### src/rtl/bus_arbiter.sv
// bus_arbiter: two masters (m0 = CPU, m1 = loader/DMA) share one slave (on-chip memory).
// Both masters requesting at once are resolved round-robin: the master that was not
// served last wins. A grant always passes through IDLE, so the slave sees s_valid drop
// for at least one cycle between transactions.
//
// Optional watchdog: define BUS_ARBITER_TIMEOUT_EN to abort a transaction that has been
// BUSY for TIMEOUT_CYCLES cycles without s_ready. The abort answers the granted master
// with rdata 32'hDEADBEEF and sets the sticky err flag. Without the macro the arbiter
// waits in BUSY indefinitely and err is tied to 0.

module bus_arbiter #(
    parameter int unsigned TIMEOUT_CYCLES = 255
) (
    input  logic        clk,
    input  logic        resetn,

    // master 0 (CPU)
    input  logic        m0_valid,
    input  logic        m0_instr,
    input  logic [31:0] m0_addr,
    input  logic [31:0] m0_wdata,
    input  logic [3:0]  m0_wstrb,
    output logic [31:0] m0_rdata,
    output logic        m0_ready,

    // master 1 (loader/DMA)
    input  logic        m1_valid,
    input  logic        m1_instr,
    input  logic [31:0] m1_addr,
    input  logic [31:0] m1_wdata,
    input  logic [3:0]  m1_wstrb,
    output logic [31:0] m1_rdata,
    output logic        m1_ready,

    // slave (on-chip memory)
    output logic        s_valid,
    output logic        s_instr,
    output logic [31:0] s_addr,
    output logic [31:0] s_wdata,
    output logic [3:0]  s_wstrb,
    input  logic [31:0] s_rdata,
    input  logic        s_ready,

    output logic        grant,
    output logic        err
);

    typedef enum logic [1:0] {
        IDLE  = 2'd0,
        BUSY0 = 2'd1,
        BUSY1 = 2'd2
    } state_t;

    // Request fields travelling from a master to the slave as one bundle.
    typedef struct packed {
        logic        instr;
        logic [31:0] addr;
        logic [31:0] wdata;
        logic [3:0]  wstrb;
    } req_t;

    localparam logic [31:0] ABORT_RDATA = 32'hDEAD_BEEF;

    state_t state;
    state_t state_next;

    // Index of the master served most recently; the other master wins a tie.
    logic   last_served;
    logic   last_served_next;

    // High in the BUSY cycle where the watchdog gives up on the slave.
    logic   timeout_hit;

    req_t   m0_req;
    req_t   m1_req;
    req_t   s_req;

    assign m0_req = '{instr: m0_instr, addr: m0_addr, wdata: m0_wdata, wstrb: m0_wstrb};
    assign m1_req = '{instr: m1_instr, addr: m1_addr, wdata: m1_wdata, wstrb: m1_wstrb};

    // State register and round-robin pointer; reset favours m0 by marking m1 as last served.
    always_ff @(posedge clk or negedge resetn) begin
        // NOTE: non-blocking assignments in clocked blocks so every register samples
        // pre-edge values, independent of the order the blocks are evaluated in.
        if (!resetn) begin
            state       <= IDLE;
            last_served <= 1'b1;
        end else begin
            state       <= state_next;
            last_served <= last_served_next;
        end
    end

    // Next-state logic: arbitrate in IDLE, hold BUSY until the slave answers or the watchdog fires.
    always_comb begin
        // NOTE: every variable gets a default before the case so no path leaves it
        // unassigned, which would otherwise infer a latch.
        state_next       = state;
        last_served_next = last_served;
        case (state)
            IDLE: begin
                if (m0_valid && m1_valid) begin
                    state_next = last_served ? BUSY0 : BUSY1;
                end else if (m0_valid) begin
                    state_next = BUSY0;
                end else if (m1_valid) begin
                    state_next = BUSY1;
                end
            end
            BUSY0: begin
                // A master dropping valid here does not end the transaction; only the slave does.
                if (s_ready || timeout_hit) begin
                    state_next       = IDLE;
                    last_served_next = 1'b0;
                end
            end
            BUSY1: begin
                if (s_ready || timeout_hit) begin
                    state_next       = IDLE;
                    last_served_next = 1'b1;
                end
            end
            default: begin
                state_next = IDLE;
            end
        endcase
    end

    // Datapath: route the owning master's request to the slave and the response back to it.
    always_comb begin
        s_req    = '0;
        m0_ready = 1'b0;
        m1_ready = 1'b0;
        m0_rdata = s_rdata;
        m1_rdata = s_rdata;
        case (state)
            BUSY0: begin
                s_req    = m0_req;
                m0_ready = s_ready || timeout_hit;
                m0_rdata = timeout_hit ? ABORT_RDATA : s_rdata;
            end
            BUSY1: begin
                s_req    = m1_req;
                m1_ready = s_ready || timeout_hit;
                m1_rdata = timeout_hit ? ABORT_RDATA : s_rdata;
            end
            default: begin
            end
        endcase
    end

    // Outputs decode straight from the state register, so an asynchronous reset
    // removes s_valid and both readies without waiting for a clock edge.
    assign s_valid = (state != IDLE);
    assign s_instr = s_req.instr;
    assign s_addr  = s_req.addr;
    assign s_wdata = s_req.wdata;
    assign s_wstrb = s_req.wstrb;
    assign grant   = (state == BUSY1);

`ifdef BUS_ARBITER_TIMEOUT_EN

    localparam int unsigned    CNT_W     = (TIMEOUT_CYCLES < 2) ? 1 : $clog2(TIMEOUT_CYCLES + 1);
    localparam logic [CNT_W-1:0] CNT_LIMIT = CNT_W'(TIMEOUT_CYCLES);

    // BUSY cycles already spent on the current grant; held at 0 in IDLE so each grant starts fresh.
    logic [CNT_W-1:0] busy_cnt;
    logic             err_q;

    // s_ready is excluded here, which gives a completing slave priority over the watchdog.
    assign timeout_hit = (state != IDLE) && !s_ready && (busy_cnt == CNT_LIMIT);
    assign err         = err_q;

    // Watchdog counter and sticky error flag.
    always_ff @(posedge clk or negedge resetn) begin
        if (!resetn) begin
            busy_cnt <= '0;
            err_q    <= 1'b0;
        end else begin
            if (state == IDLE) begin
                busy_cnt <= '0;
            end else if (busy_cnt != CNT_LIMIT) begin
                busy_cnt <= busy_cnt + 1'b1;
            end
            if (timeout_hit) begin
                err_q <= 1'b1;
            end
        end
    end

`else

    assign timeout_hit = 1'b0;
    assign err         = 1'b0;

    // The limit only matters to the watchdog build; keep it referenced here.
    logic timeout_unused;
    assign timeout_unused = (TIMEOUT_CYCLES != 0);

`endif

endmodule

### config.mk
export PLATFORM = asap7
export DESIGN_NAME = bus_arbiter
export DESIGN_NICKNAME = d
export VERILOG_FILES = /design/src/rtl/bus_arbiter.sv
export SDC_FILE = /design/constraint.sdc
export NUM_CORES = 1
export LEC_CHECK = 0
export ABC_CLOCK_PERIOD_IN_PS = 780
export BUFFER_PORTS_ARGS = -buffer_cell BUFx3_ASAP7_75t_R
export CAP_MARGIN = 15
export CORE_MARGIN = 1.5
export CORE_UTILIZATION = 30
export CORNER = WC
export CTS_CLUSTER_SIZE = 24
export DETAILED_ROUTE_END_ITERATION = 8
export PLACE_DENSITY = 0.89
export RECOVER_POWER = 25
export SYNTH_ARGS = -nofsm -noshare
export SYNTH_HDL_FRONTEND = slang
export SYNTH_SLANG_ARGS = --single-unit
export TNS_END_PERCENT = 5
### constraint.sdc
# times in ps, capacitances in fF
create_clock -name clk -period 780 [get_ports clk]
set_input_delay 117 -clock clk [delete_from_list [all_inputs] [get_ports clk]]
set_output_delay 117 -clock clk [all_outputs]
set_load 3 [all_outputs]
=== Word-level counts from Yosys, hierarchy flattened ===
Index checks and enable logic that the tools add are counted.

* Bits in registers: 3
* Latch bits: 0
* RAM bits: 0
* ROM bits: 0
* Output and inout bits: 138
* Word-level logic and storage cells: 27
* Memories kept: 0

* Add/subtract/negate cells: 0
* $mul: 0
* Divide/modulo/power cells: 0
* Magnitude comparators: 0
* Equal/unequal tests: 6
* Shift-type cells: 0
* Mux-type cells: 12
* Bitwise operators: 0
* Reduce and logical (&&, ||, !) cells: 7

{| class="wikitable"
|+ Operators with widths
! operator !! count
|-
| one-hot mux 69 bit (2 select lines) || 1
|-
| two-way mux 2 bit || 5
|-
| two-way mux 1 bit || 4
|-
| inequality test 2 bit, second input constant || 2
|-
| inequality test 4 bit, second input constant || 1
|-
| one-hot mux 2 bit (2 select lines) || 1
|-
| nonzero test 2 bit || 2
|-
| AND reduction 3 bit || 1
|-
| == test 2 x 1 -> 1 bit, second input constant || 1
|-
| == test 2 bit, second input constant || 1
|-
| zero test 2 bit || 1
|-
| inequality test 2 x 1 -> 1 bit, second input constant || 1
|-
| one-hot mux 1 bit (2 select lines) || 1
|-
| AND reduction 2 bit || 1
|-
| OR reduction 2 bit || 1
|-
| logical AND 1 bit || 1
|}

=== Depth between registers and ports, before layout ===
Gate-level depths: netlist of run 1.

* Depth in word-level cells: 4
* Mapped depth: 5
* Depth with buffers taken out: 3

=== Worst setup path after synthesis of run 1 ===
Ideal clock, no wire load.

* Kind: register -> output
* From: register state[0]
* To: output s_addr[21]
* Arrival time: 289.7 ps
* Data required time: 663.0 ps
* Slack: 373.3 ps
* Cell stages (with the launch flop): 6
* Cells stage by stage: DFFASRHQNx1 INVx4 AND2x4 BUFx12f BUFx12f AO22x2

* Cells in the longest elaborated chain, start to end: 2
* Elaborated cells between the ends (all ways): 3

{| class="wikitable"
|+ Ends and longest elaborated chain
! element !! RTL line !! RTL
|-
| start, declared || 64 || <nowiki>state_t state;</nowiki>
|-
| start signal, assigned || 89 || <nowiki>state <= state_next;</nowiki>
|-
| == test 2 bit / == test 2 x 1 -> 1 bit (equally long branches) || - ||
|-
| one-hot mux 69 bit (2 select lines) * || 136 || <nowiki>case (state)</nowiki>
|-
| end, declared || 38 || <nowiki>output logic [31:0] s_addr,</nowiki>
|}

Mark *: on every way between the ends. The rest lies on a longest branch, timed or not.

=== Final worst setup path of run 1 ===
* From: register state[1]
* To: output s_addr[5]

The elaborated chain is that of the path after synthesis.

==> results of run 1 <==
## worst reg2reg max path: stages, from the launching register on
cell	delay, ps
DFFASRHQNx1_ASAP7_75t_R	132
OA211x2_ASAP7_75t_R	86
OA21x2_ASAP7_75t_R	39
## layout make-up
| type | instances | area [um^2] | area share, % |
|---|---|---|---|
| Multi-Input combinational cell | 83 | 11.6 | 34.3 |
| Clock buffer | 4 | 0.292 | 0.861 |
| Sequential cell | 3 | 1.14 | 3.36 |
| Inverter | 3 | 0.190 | 0.559 |
| Timing Repair Buffer | 215 | 18.8 | 55.5 |
| Tie cell | 4 | 0.175 | 0.516 |
| Tap cell | 58 | 1.69 | 4.99 |
## state kept, by name, indices dropped and copies added, names as in the netlist
signal and cells:
last_served 1, state 2
## synthesized netlist by cell type
master                   number  area [um^2]
TIELOx1_ASAP7_75t_R           1       0.0437
INVx1_ASAP7_75t_R             1       0.0437
BUFx12f_ASAP7_75t_R           3        0.787
NAND2x1_ASAP7_75t_R           2        0.175
OA21x2_ASAP7_75t_R            2        0.204
AND2x4_ASAP7_75t_R            2        0.292
BUFx4f_ASAP7_75t_R            1        0.117
AOI211x1_ASAP7_75t_R          1        0.175
INVx4_ASAP7_75t_R             1       0.0875
OA211x2_ASAP7_75t_R           1        0.117
DFFASRHQNx1_ASAP7_75t_R       3         1.14
TIEHIx1_ASAP7_75t_R           1       0.0437
BUFx6f_ASAP7_75t_R            6        0.875
AO22x2_ASAP7_75t_R           69         10.1
AND3x1_ASAP7_75t_R            2        0.175
AOI22x1_ASAP7_75t_R           1        0.146
AO21x1_ASAP7_75t_R            1       0.0875
BUFx2_ASAP7_75t_R            70         5.10
INVx2_ASAP7_75t_R             1       0.0583
NOR2x1_ASAP7_75t_R            2        0.175
## cells in the final DEF (no fill, tap or decap), drive strengths merged
| cell type | instances |
|---|---|
| AND2 | 2 |
| AND3 | 2 |
| AO21 | 1 |
| AO22 | 69 |
| AOI211 | 1 |
| AOI22 | 1 |
| BUF | 219 |
| DFFASRHQN | 3 |
| INV | 3 |
| NAND2 | 2 |
| NOR2 | 2 |
| OA21 | 2 |
| OA211 | 1 |
| TIEHI | 3 |
| TIELO | 1 |
## metrics by stage
step	cell area (um^2)	total power, mW	hold slack, ps
after CTS	33.9	0.214	43.9
after floorplan	20.0	0.152	74.2
after detailed placement	33.6	0.207	101
after global placement	33.6	0.206	102
after global routing	33.9	0.220	46.7
final	33.9	0.213	49.0
## power by group through the flow
| stage | Clock [mW] | Sequential, mW | Combinational, mW |
|---|---|---|---|
| global placement | 0 | 0.00993 | 0.196 |
| finish | 0.00605 | 0.0101 | 0.196 |
| floorplan | 0 | 0.00849 | 0.144 |
| global route | 0.00658 | 0.0103 | 0.204 |
| detailed placement | 0 | 0.0101 | 0.197 |
| CTS | 0.00608 | 0.0101 | 0.198 |
## layer usage
metal	track usage (%)	wire, um	part of all wire (%)	vias up
M4	6.92	185	19	159
M5	6.51	131	13	49
M7	0	0	0	-
M6	1.70	17	1.7	0
M1	-	-	-	854
M2	15.2	286	29	1064
M3	14.5	353	36	273
## how the worst min path moves through the flow
stage                 from  depth (start not counted)                      end  slack [ps]
floorplan           resetn                          0  last_served$_DFFE_PN1P_          74
global placement    resetn                          1  last_served$_DFFE_PN1P_         102
global route        resetn                          1  last_served$_DFFE_PN1P_          47
detailed placement  resetn                          1  last_served$_DFFE_PN1P_         101
finish              resetn                          1  last_served$_DFFE_PN1P_          49
CTS                 resetn                          1  last_served$_DFFE_PN1P_          44
## logic make-up (layout without fill, tap and decap cells)
| logic type | Yosys count | after routing | share of synthesized area [%] |
|---|---|---|---|
| compound gates | 75 | 75 | 54.2 |
| buf+inv | 83 | 222 | 35.5 |
| flops | 3 | 3 | 5.71 |
| other cells | 2 | 4 | 0.440 |
| simple gates | 8 | 8 | 4.10 |
==> flow_summary.json, run 1 <==
{
  "cts.repair_timing.setup_buffer_count": 0,
  "synth_seq_area_share_pct": 5.71,
  "worst-r2r-setup-slack_ps": 515,
  "nNetsFinal": 488,
  "cts_inserted_buffers": 3,
  "max-slew-margin-rel_pct": 39.5,
  "cp_cell_sequence": "INVx2 > AND2x4 > AO22x2 > BUFx3",
  "regToRegEndpoint": "state[1]$_DFFE_PN0P_",
  "p_int_mw": 0.112,
  "routed_wl_um": 974,
  "detailed_place_hpwl_um": 855,
  "status": "finished, final reports clean",
  "post-place-cells": 366,
  "area_of_the_die_um2": 124,
  "placementRows": 29,
  "fmax_ghz": 1.78,
  "peak_ir_drop_on_the_vdd_network_v": 0.00193,
  "share_clk_of_total_power_pct": 2.8,
  "wire_length_of_the_first_global_routing_pass_um": 1370,
  "die_x_um": 11.1,
  "path_delay_family": "flip-flops",
  "setup_viol_count_final": 0,
  "cts.reportedPaths.clkPinSlew_ps": 16,
  "cts-root-buf": "BUFx2_ASAP7_75t_R",
  "layout.filler_cells": 309,
  "synth_area_um2": 19.9,
  "port_buffers": 215,
  "crit_fanout": 70,
  "syn_area_per_cell_um2": 0.116,
  "grt_util_all_layers_pct": 8.81,
  "crit_type": "reg -> out",
  "min_period_over_period_pct": 72.0,
  "regToRegStartpoint": "state[1]$_DFFE_PN0P_",
  "yosysUniqueCellTypes": 20,
  "post_cts_resized": 0,
  "post_drt_wl_per_cell_um": 2.63,
  "hold_violations": 0,
  "worstPathArrival_ps": 444,
  "switchingPower_mw": 0.0999,
  "sw_frac_of_total_pct": 47.0,
  "antenna_cells": 0,
  "largest_net_degree_at_the_start_of_global_routing": 71,
  "cts_hold_buf": 0,
  "initial_core_util_pct": 31.4,
  "globalplace.congestion": 0.593,
  "worst_slack_ps": 219,
  "dp_worst_setup_slack_ps": 284,
  "layout.core_utilization_pct": 53.4,
  "htree_num_levels": 1,
  "slowest_stage": "DFFASRHQNx1_ASAP7_75t_R",
  "number_of_global_route_vias_before_repair": 2395,
  "final_slew_violations": 0,
  "clock_tree.buffer_depth": 2,
  "power.sequential.fraction_pct": 4.8,
  "critical_path_depth": 4,
  "crit_start": "state[1]$_DFFE_PN0P_",
  "stage_delay_of_the_slowest_cell_on_the_critical_path_ps": 132,
  "grt_overflow": 0,
  "finClkSkew_ps": 2.22,
  "cp_num_buf_inv": 2,
  "power_frac_comb_pct": 92.4,
  "die_y_um": 11.1,
  "drt-vias-per-instance": 6.48,
  "cts.sink_count": 3,
  "drive_above_1_share_pct": 94.6,
  "max_cap_violations": 0,
  "detailroute.via_count": 2399,
  "top_level_ports": 313,
  "critical_path.endpoint": "s_addr[5]",
  "drt_iter0_drc": 42,
  "pwr_dens_nw_per_um2": 6270,
  "tritoncts": "built",
  "startpoint_type": "flop",
  "fin_tns_setup_ps": 0,
  "syn_inst": 171,
  "worst_setup_path_end_kind": "output pin",
  "insertion_delay_of_the_later_clocked_pin_in_the_worst_skew_pair_ps": 52,
  "setup_repair_after_global_routing_missed_its_margin": "no",
  "drt_first_pass_iters": 3,
  "antenna_viol_nets_final": 0,
  "tightest_slew_ps": 193,
  "post_layout_nonfiller_instances": 370,
  "fin_crit_ps": 561,
  "critPathRequiredTime_ps": 663,
  "leakagePower_nw": 525,
  "number_of_warnings_issued_by_yosys": 1,
  "ff2ff_path_depth": 2,
  "syn2layout_area_growth_pct": 70.3,
  "ys_ff_latch": 3,
  "core_region_area_um2": 63.4,
  "drt_drc_violations_left": 0,
  "class_of_the_tightest_hold_or_removal_check": "in -> async"
}
(Power assumes the default switching activity.)
==> inputs of run 2 (changes only) <==
--- a/config.mk
+++ b/config.mk
@@ -5,15 +5,15 @@
 export SDC_FILE = /design/constraint.sdc
 export NUM_CORES = 1
 export LEC_CHECK = 0
-export ABC_CLOCK_PERIOD_IN_PS = 780
+export ABC_CLOCK_PERIOD_IN_PS = 470
 export BUFFER_PORTS_ARGS = -buffer_cell BUFx3_ASAP7_75t_R
 export CAP_MARGIN = 15
 export CORE_MARGIN = 1.5
-export CORE_UTILIZATION = 30
+export CORE_UTILIZATION = 25
 export CORNER = WC
 export CTS_CLUSTER_SIZE = 24
 export DETAILED_ROUTE_END_ITERATION = 8
-export PLACE_DENSITY = 0.89
+export PLACE_DENSITY = 0.79
 export RECOVER_POWER = 25
 export SYNTH_ARGS = -nofsm -noshare
 export SYNTH_HDL_FRONTEND = slang
==> constraint.sdc (replaced) <==
# times in ps, capacitances in fF
create_clock -name clk -period 470 [get_ports clk]
set_input_delay 70.5 -clock clk [delete_from_list [all_inputs] [get_ports clk]]
set_output_delay 70.5 -clock clk [all_outputs]
set_load 3 [all_outputs]
==> run 2 against run 1 <==
  * The run now ends with negative setup slack unresolved
  * Critical path depth stayed put
  * Clock-buffer cell count unchanged
  * Design area grew 3.4%
  * Largest power group unchanged
  * Clock power is 63% higher
  * Non-clock buffer count up 9
==> flow_summary.json, run 2 (same netlist as run 1, synthesis figures left out) <==
{
  "port_buffers": 215,
  "crit_fanout": 70,
  "setup_viol_count_final": 34,
  "max-slew-margin-rel_pct": 42.1,
  "syn2layout_area_growth_pct": 76.1,
  "min_period_over_period_pct": 102,
  "top_level_ports": 313,
  "routed_wl_um": 936,
  "peak_ir_drop_on_the_vdd_network_v": 0.00210,
  "grt_util_all_layers_pct": 7.25,
  "fin_crit_ps": 480,
  "die_x_um": 11.9,
  "startpoint_type": "flop",
  "leakagePower_nw": 550,
  "layout.cells.most_common_list": "BUFx3_ASAP7_75t_R, AO22x2_ASAP7_75t_R, BUFx2_ASAP7_75t_R",
  "drt_first_pass_iters": 4,
  "globalplace.congestion": 0.561,
  "hold_violations": 0,
  "worstPathArrival_ps": 410,
  "tightest_slew_ps": 185,
  "violations_in_the_final_reports": "negative setup slack",
  "top_regs": "state x2, last_served x1",
  "status": "finished, violations left",
  "detailroute.via_count": 2366,
  "power_frac_comb_pct": 93.6,
  "crit_type": "reg -> out",
  "pwr_dens_nw_per_um2": 10400,
  "nNetsFinal": 497,
  "share_clk_of_total_power_pct": 2.7,
  "initial_core_util_pct": 25.9,
  "antenna_cells": 0,
  "drt-vias-per-instance": 6.15,
  "wire_length_of_the_first_global_routing_pass_um": 1290,
  "number_of_global_route_vias_before_repair": 2349,
  "antenna_viol_nets_final": 0,
  "drt_drc_violations_left": 0,
  "cts.sink_count": 3,
  "area_of_the_die_um2": 142,
  "final_slew_violations": 0,
  "largest_net_degree_at_the_start_of_global_routing": 71,
  "cts_inserted_buffers": 3,
  "top_register": "state",
  "setup_repair_after_global_routing_missed_its_margin": "no",
  "largest_register_ff_count": 2,
  "core_region_area_um2": 77.0,
  "max_cap_violations": 0,
  "htree_num_levels": 1,
  "class_of_the_tightest_hold_or_removal_check": "in -> async",
  "placementRows": 32,
  "worst_setup_path_end_kind": "output pin",
  "cts.reportedPaths.clkPinSlew_ps": 15,
  "post_drt_wl_per_cell_um": 2.43,
  "layout.core_utilization_pct": 45.5,
  "worst_slack_ps": -10.2,
  "grt_overflow": 0,
  "clock_tree.buffer_depth": 2,
  "detailed_place_hpwl_um": 828,
  "drt_iter0_drc": 75,
  "critPathRequiredTime_ps": 400,
  "cts-root-buf": "BUFx2_ASAP7_75t_R",
  "most_common_library_cell_in_the_layout_ignoring_fill_and_taps": "BUFx3_ASAP7_75t_R",
  "drive_above_1_share_pct": 94.7,
  "sw_frac_of_total_pct": 46.0,
  "tritoncts": "built",
  "insertion_delay_of_the_later_clocked_pin_in_the_worst_skew_pair_ps": 51,
  "die_y_um": 11.9,
  "power.sequential.fraction_pct": 3.6,
  "fmax_ghz": 2.08,
  "fin_tns_setup_ps": -201,
  "p_int_mw": 0.196,
  "finClkSkew_ps": 2.45,
  "switchingPower_mw": 0.167
}
==> run 2: metal layers <==
metal	up-vias	global-route usage (%)	routed length (um)
M5	51	4.98	137
M6	2	1.45	18
M7	-	0	0
M4	157	5.27	169
M1	872	-	-
M2	1033	13.6	288
M3	251	11.6	322
==> run 2: critical path, stage by stage, from the launching register on <==
cell and delay [ps]:
DFFASRHQNx1_ASAP7_75t_R 113, INVx2_ASAP7_75t_R 31, AND2x6_ASAP7_75t_R 65, AO22x2_ASAP7_75t_R 70, BUFx3_ASAP7_75t_R 33
==> run 2: power groups by stage <==
stage | Clock, mW | Combinational [mW] | Sequential, mW
global route | 0.0105 | 0.354 | 0.0136
detailed placement | 0 | 0.338 | 0.0157
floorplan | 0 | 0.238 | 0.0141
finish | 0.00984 | 0.341 | 0.0133
CTS | 0.00989 | 0.338 | 0.0156
global placement | 0 | 0.336 | 0.0156
==> run 2: path summary, 6_finish.rpt <==
check                                   startpoint                       to  slack, ps  cells after the start
setup / recovery              state[1]$_DFFE_PN0P_               s_wdata[8]        -10                      4
hold / removal                              resetn  last_served$_DFFE_PN1P_         28                      2
setup reg to reg              state[1]$_DFFE_PN0P_     state[1]$_DFFE_PN0P_        199                      3
hold reg to reg            last_served$_DFFE_PN1P_  last_served$_DFFE_PN1P_        104                      1
max in group asynchronous                   resetn  last_served$_DFFE_PN1P_        407                      2
min in group clk                           s_ready  last_served$_DFFE_PN1P_         62                      3
==> run 2: area by class of cell <==
cell class                      count  area [um^2]
Inverter                            3        0.190
Tie cell                            4        0.175
Timing Repair Buffer              224         19.8
Tap cell                           64         1.87
Multi-Input combinational cell     83         11.6
Fill cell                         406         41.9
Sequential cell                     3         1.14
Clock buffer                        4        0.292
==> run 2: per-stage QoR <==
stage	total power, mW	instance area [um^2]	setup slack, ps	std cells	hold WS [ps]
2_1_floorplan	0.252	20.0	110	173	27.7
3_3_place_gp	0.352	34.4	52.5	377	55.6
3_5_place_dp	0.354	34.4	48.5	377	55.8
4_1_cts	0.364	34.8	4.31	381	0.747
5_1_grt	0.378	35.1	0.128	385	27.3
6_report	0.364	35.1	-10.2	385	28.4
==> run 2: what timing repair did <==
action,4_1_cts,5_1_grt
hold buffers,0,1
resized for setup,1,0
setup buffers,0,3
pin swaps,0,7
setup endpoints to repair,69,57
hold endpoints to repair,0,1
